## src/rtl/keypad_unit.sv

```systemverilog
// -----------------------------------------------------------------------------
// keypad_unit
//
// Scans and debounces the 4x4 board keypad. The rows are driven low one at a
// time and the synchronized column lines are sampled at the end of each row
// slot. Four slots make one frame. Each frame is classified as NONE, SINGLE or
// MULTI. A small FSM accepts a key after DEBOUNCE_FRAMES matching SINGLE
// frames. It then waits for DEBOUNCE_FRAMES empty frames before it will accept
// another key.
//
// All sequential logic updates on the falling edge of clk.
//
// Ports:
//   clk         system clock (falling edge active)
//   rst_n       asynchronous active-low reset
//   keypad_col  column lines, active-low, bit 3 = leftmost column
//   keypad_row  row drive, active-low one-hot, bit 3 = top row (1 2 3 A)
//   key_coord   {col, row} of an accepted key for one cycle, 8'h00 otherwise
//   key_held    high from key acceptance until its release is accepted
// -----------------------------------------------------------------------------
module keypad_unit #(
   parameter int SCAN_DIV        = 50000,
   parameter int DEBOUNCE_FRAMES = 5
) (
   input  logic       clk,
   input  logic       rst_n,
   input  logic [3:0] keypad_col,
   output logic [3:0] keypad_row,
   output logic [7:0] key_coord,
   output logic       key_held
);

   localparam int SW = $clog2(SCAN_DIV);
   localparam int DW = $clog2(DEBOUNCE_FRAMES + 1);
   localparam logic [SW-1:0] SLOT_LAST = SW'(SCAN_DIV - 1);
   localparam logic [DW-1:0] DB_LAST   = DW'(DEBOUNCE_FRAMES);

   typedef enum logic [1:0] {
      ST_IDLE     = 2'd0,
      ST_DEBOUNCE = 2'd1,
      ST_HELD     = 2'd2
   } state_t;

   // Row index 0 drives the top row (0111). Index 3 drives the bottom row (1110).
   function automatic logic [3:0] row_pattern(input logic [1:0] idx);
      logic [3:0] top;
      top = 4'b1000;
      return ~(top >> idx);
   endfunction

   // ---------------------------------------------------------------------------
   // Column synchronizer. It resets to the idle (pulled-up) level so that no
   // key is seen before real samples arrive.
   // ---------------------------------------------------------------------------
   logic [3:0] col_meta;
   logic [3:0] col_sync;

   always_ff @(negedge clk or negedge rst_n) begin
      if (!rst_n) begin
         col_meta <= 4'hF;
         col_sync <= 4'hF;
      end else begin
         col_meta <= keypad_col;
         col_sync <= col_meta;
      end
   end

   // ---------------------------------------------------------------------------
   // Slot counter and row sequencer
   // ---------------------------------------------------------------------------
   logic [SW-1:0] slot_cnt;
   logic [1:0]    row_idx;
   logic          slot_end;
   logic          frame_end;

   assign slot_end  = (slot_cnt == SLOT_LAST);
   assign frame_end = slot_end && (row_idx == 2'd3);

   always_ff @(negedge clk or negedge rst_n) begin
      if (!rst_n) begin
         slot_cnt <= '0;
         row_idx  <= 2'd0;
      end else if (slot_end) begin
         slot_cnt <= '0;
         row_idx  <= row_idx + 2'd1;   // 3 wraps to 0 (top row)
      end else begin
         slot_cnt <= slot_cnt + SW'(1);
      end
   end

   assign keypad_row = row_pattern(row_idx);

   // ---------------------------------------------------------------------------
   // Frame capture. Only the first three rows are stored. The bottom row's
   // sample is taken in the frame-end cycle itself, so it is used straight from
   // the synchronizer.
   // ---------------------------------------------------------------------------
   logic [3:0] cap_0;
   logic [3:0] cap_1;
   logic [3:0] cap_2;

   always_ff @(negedge clk or negedge rst_n) begin
      if (!rst_n) begin
         cap_0 <= 4'hF;
         cap_1 <= 4'hF;
         cap_2 <= 4'hF;
      end else if (slot_end) begin
         case (row_idx)
            2'd0:    cap_0 <= col_sync;
            2'd1:    cap_1 <= col_sync;
            2'd2:    cap_2 <= col_sync;
            default: ;
         endcase
      end
   end

   // ---------------------------------------------------------------------------
   // Frame classification (meaningful only when frame_end is high)
   // ---------------------------------------------------------------------------
   logic [3:0] frame_col [0:3];
   logic [2:0] active_rows;
   logic [3:0] sel_col;
   logic [3:0] sel_row;
   logic       frame_none;
   logic       frame_single;
   logic [7:0] frame_coord;

   always_comb begin
      frame_col[0] = cap_0;
      frame_col[1] = cap_1;
      frame_col[2] = cap_2;
      frame_col[3] = col_sync;
      active_rows  = 3'd0;
      sel_col      = 4'hF;
      sel_row      = 4'hF;
      for (int i = 0; i < 4; i++) begin
         if (frame_col[i] != 4'hF) begin
            active_rows = active_rows + 3'd1;
            sel_col     = frame_col[i];
            sel_row     = row_pattern(2'(i));
         end
      end
      frame_none   = (active_rows == 3'd0);
      // SINGLE needs exactly one active row with exactly one column low.
      // Two lows in one row, or lows in two rows, make the frame MULTI.
      frame_single = (active_rows == 3'd1) && ($countones(~sel_col) == 1);
      frame_coord  = {sel_col, sel_row};
   end

   // ---------------------------------------------------------------------------
   // Debounce FSM. It steps only at frame end.
   // ---------------------------------------------------------------------------
   state_t        state;
   state_t        state_n;
   logic [7:0]    cand;
   logic [7:0]    cand_n;
   logic [DW-1:0] cnt;
   logic [DW-1:0] cnt_n;
   logic [DW-1:0] cnt_inc;
   logic [7:0]    coord_n;
   logic          held_n;

   // cnt is always below DEBOUNCE_FRAMES when it is incremented, so it never
   // wraps.
   assign cnt_inc = cnt + DW'(1);

   always_comb begin
      state_n = state;
      cand_n  = cand;
      cnt_n   = cnt;
      coord_n = 8'h00;
      held_n  = key_held;

      if (frame_end) begin
         case (state)
            ST_IDLE: begin
               if (frame_single) begin
                  cand_n = frame_coord;
                  if (DEBOUNCE_FRAMES == 1) begin
                     coord_n = frame_coord;
                     held_n  = 1'b1;
                     cnt_n   = '0;
                     state_n = ST_HELD;
                  end else begin
                     cnt_n   = DW'(1);
                     state_n = ST_DEBOUNCE;
                  end
               end
            end

            ST_DEBOUNCE: begin
               if (frame_single && (frame_coord == cand)) begin
                  if (cnt_inc == DB_LAST) begin
                     coord_n = cand;
                     held_n  = 1'b1;
                     cnt_n   = '0;
                     state_n = ST_HELD;
                  end else begin
                     cnt_n = cnt_inc;
                  end
               end else begin
                  // A different key, a release or a chord abandons the
                  // candidate. A new key is picked up on a later frame.
                  cnt_n   = '0;
                  state_n = ST_IDLE;
               end
            end

            ST_HELD: begin
               if (frame_none) begin
                  if (cnt_inc == DB_LAST) begin
                     held_n  = 1'b0;
                     cnt_n   = '0;
                     state_n = ST_IDLE;
                  end else begin
                     cnt_n = cnt_inc;
                  end
               end else begin
                  // Any key activity, including a rollover key, restarts the
                  // release count.
                  cnt_n = '0;
               end
            end

            default: begin
               cnt_n   = '0;
               held_n  = 1'b0;
               state_n = ST_IDLE;
            end
         endcase
      end
   end

   always_ff @(negedge clk or negedge rst_n) begin
      if (!rst_n) begin
         state     <= ST_IDLE;
         cand      <= 8'h00;
         cnt       <= '0;
         key_coord <= 8'h00;
         key_held  <= 1'b0;
      end else begin
         state     <= state_n;
         cand      <= cand_n;
         cnt       <= cnt_n;
         key_coord <= coord_n;   // coord_n is 8'h00 outside the accept cycle
         key_held  <= held_n;
      end
   end

endmodule

```

## config.mk

```make
export PLATFORM = asap7
export DESIGN_NAME = keypad_unit
export DESIGN_NICKNAME = d
export VERILOG_FILES = /design/src/rtl/keypad_unit.sv
export SDC_FILE = /design/constraint.sdc
export NUM_CORES = 1
export LEC_CHECK = 0
export BUFFER_PORTS_ARGS = -buffer_cell BUFx4_ASAP7_75t_R
export CAP_MARGIN = 20
export CORE_MARGIN = 2.5
export CORE_UTILIZATION = 65
export CORNER = TC
export DETAILED_ROUTE_END_ITERATION = 12
export PLACE_DENSITY = 0.94
export SLEW_MARGIN = 5
export SYNTH_ARGS = -nofsm -noshare
export SYNTH_HDL_FRONTEND = slang
export SYNTH_SLANG_ARGS = --single-unit
```

## constraint.sdc

```tcl
# times in ps, capacitances in fF
create_clock -name clk -period 1030 [get_ports clk]
set_clock_uncertainty 15 [all_clocks]
set_input_delay 206 -clock clk [delete_from_list [all_inputs] [get_ports clk]]
set_output_delay 206 -clock clk [all_outputs]
set_load 0.5 [all_outputs]
```

==> results.md <==
* Maxcap violations at 0
* Hold depth at 1
* Layout area overhead at 21.10%
* Hold WS at 30.19 ps
* CTS Buffer Depth at 2
* CP max FO at 6
* Initial detailed-routing violation count at 110
* Post-synthesis cell count at 321
* Effective utilization at floorplan at 69.23%
* 1st-pass router iterations at 4
* H-tree depth at 3
* Fillcell total at 273
* RR Startpoint: slot_cnt[1]
* Ports at 19
* CP endpoint kind: output port
* Hold EP: col_sync[3]
* Setup TNS at 0 ps
* Hold Vio Cnt, Final at 0
* R2R setup slack at 562 ps
* CTS buffer count at 9
* Post-CTS Setup Inserts at 0
* Routed via count at 3499
* Drt drc at 0
* RD Place Congestion at 0.5573
* Row count at 30
* TritonCTS clock tree: built
* Post-cts gate resize count at 0
* LEAKAGE at 0.04131 uW
* Mapped cell area at 47.55 sq um
* CTS clock-pin slew for the worst setup and hold paths at 16 ps
* Register area share after synthesis at 47.84%
* Diode count at 0
* Overall Global Routing Usage at 6.198%
* Chip width at 13.55 um
* Worst path buffer plus inverter count at 2
* # nets final at 464
* Most frequent cells in the layout: 104 x INVx1, 60 x DFFASRHQNx1, 60 x TIEHIx1
* Hold crit path type: reg -> reg
* Port bufs at 18
* Crit path DAT at 791 ps
* Vias in the first global route at 3435
* Worst Path Class, Setup: reg -> out
* Warnings from Yosys at 1
* Die H at 13.55 um
* Crit-path slowest cell: DFFASRHQNx1
* Outcome: complete, no violations
* Worst-skew pair later-pin latency at 82 ps
* Largest family of logic cells by synthesized area: simple AND/OR/NAND/NOR gates
* Register bit total from synthesis at 60
* Xor/xnor share of the synthesized area at 6.746%
* PwrDens at 2155 nW/um^2
* Crit-path leading delay family: flip-flops
* WL/cell at 1.707 um
* Register area at 22.74 sq um
* Total gr overflow at 0
* Final wirelength at 893 um
* Slew of the pin with the lowest slew margin at 171.3 ps
* Syn Area/Cell at 0.1481 sq um
* CP cell instances: INVx1 -> NAND2x1 -> BUFx4
* Global-route wire length before repair at 1507 um
* Most common cell after layout, fill and taps aside: INVx1
* Fraction of the mapped netlist area in adder cells at 0%
* Area occupied by multi-input gates at 21.86 sq um
* Hold Crit Start: col_meta[3]
* Max IR drop VDD at 0.0006605 V
* Post-synthesis compound-gate area fraction at 14.14%
* Simple-gate portion of the synthesized area at 25.08%
* Share of cells above drive strength 1 at 23.54%
* Fin. max-slew vios at 0
* Dpl hpwl at 580.1 um
* Netlist cell types at 41
* Final setup viols at 0
* Worst r2r dst: cand[2]
* Hold_buf cts at 0
* Core area at 68.67 sq um
* Setup crit start kind: flop
* CTS sink count at 60
* Die Area at 183.7 sq um
* Largest net degree at the start of global routing at 61
* CP peak stage delay at 79 ps
* CP required at 809 ps
* RSZ-0062 raised after global routing: no
* Clock tree root driver cell: BUFx2
* Slew headroom at 46.46%
* Via density per instance at 6.690
* Antenna Violating Nets Remaining at 0
* Cells on worst reg2reg path at 6
[worst max-delay path by stage]
stage | from | to | depth (start not counted) | slack [ps]
after global routing | row_idx[1] | keypad_row[1] | 3 | 3
after detailed placement | row_idx[1] | keypad_row[1] | 3 | 109
final | row_idx[1] | keypad_row[1] | 3 | 18
after global placement | row_idx[1] | keypad_row[1] | 3 | 112
after CTS | row_idx[1] | keypad_row[1] | 3 | 20
after floorplan | row_idx[1] | keypad_row[1] | 2 | 155
[synth_stat cells]
cell | instances | share of area (%)
AO221x1 | 1 | 0.31
AND4x1 | 2 | 0.43
DFFASRHQNx1 | 60 | 48
INVx1 | 45 | 4.1
NAND2x1 | 19 | 3.5
AND2x2 | 15 | 2.8
OAI21x1 | 6 | 1.5
AO221x2 | 1 | 0.34
AOI21x1 | 3 | 0.74
AND5x1 | 2 | 0.49
AO211x2 | 1 | 0.49
AO21x1 | 14 | 2.6
AO32x1 | 3 | 0.74
AO32x2 | 1 | 0.28
AND4x2 | 1 | 0.25
NOR3x1 | 1 | 0.34
OR4x1 | 15 | 3.2
XNOR2x2 | 10 | 3.4
AOI22x1 | 1 | 0.31
OR2x2 | 7 | 1.3
BUFx4f | 1 | 0.25
OA21x2 | 21 | 4.5
BUFx6f | 2 | 0.61
AOI221x1 | 1 | 0.43
NOR2x1 | 22 | 4.0
OA211x2 | 2 | 0.49
OR4x2 | 1 | 0.25
AND5x2 | 1 | 0.61
NOR2x2 | 1 | 0.31
AO22x1 | 1 | 0.28
NAND2x2 | 1 | 0.31
AND2x4 | 1 | 0.31
XOR2x2 | 10 | 3.4
TIEHIx1 | 1 | 0.092
AND3x1 | 12 | 2.2
OA31x2 | 1 | 0.46
BUFx2 | 6 | 0.92
OR5x1 | 3 | 0.74
AOI211x1 | 2 | 0.74
OR3x1 | 22 | 4.0
BUFx3 | 1 | 0.18
[registers in the layout, summed over array words and instances (netlist names)]
register,count
cap_2,4
state,2
col_sync,4
key_held,1
slot_cnt,16
cap_0,4
row_idx,2
col_meta,4
key_coord,8
cap_1,4
cand,8
cnt,3
[cell families (layout without fill, tap and decap cells)]
group	Yosys count	count (layout)
AO/OA/AOI/OAI	59	59
buffers and inverters	55	138
AND/OR/NAND/NOR	126	126
XOR/XNOR	20	20
other	1	60
flip-flops	60	60
[final cells by class]
| cell class | instances | share of cell area [%] |
|---|---|---|
| Sequential cell | 60 | 39.50 |
| Tap cell | 60 | 3.039 |
| Clock buffer | 9 | 1.140 |
| Clock inverter | 67 | 7.268 |
| Inverter | 44 | 3.343 |
| Multi-Input combinational cell | 205 | 37.96 |
| Timing Repair Buffer | 18 | 3.191 |
| Tie cell | 60 | 4.558 |
[where the power goes]
group          total [uW]  internal (uW)  switching, uW
registers            41.3           41.0          0.333
clock network        76.3           23.4           52.9
logic                6.41           1.71           4.67
total                 124           66.1           57.9
[layer usage]
layer	track usage [%]	routed length (um)
M3	12.91	458
M2	11.61	280
M4	4.112	137
M7	0	0
M6	0	0
M5	1.604	16
[through the flow]
step	util [%]	cells	worst slack (ps)	total power (uW)	cell area (sq um)
global route	83.84	523	3.456	131.2	57.58
detailed placement	76.86	448	109.1	61.97	52.78
CTS	83.84	523	19.93	123.4	57.58
floorplan	-	380	154.8	59.78	50.13
global placement	76.86	448	112.3	61.90	52.78
finish	83.84	523	18.13	124.1	57.58
Note: power is estimated with default switching activity, not from simulation.
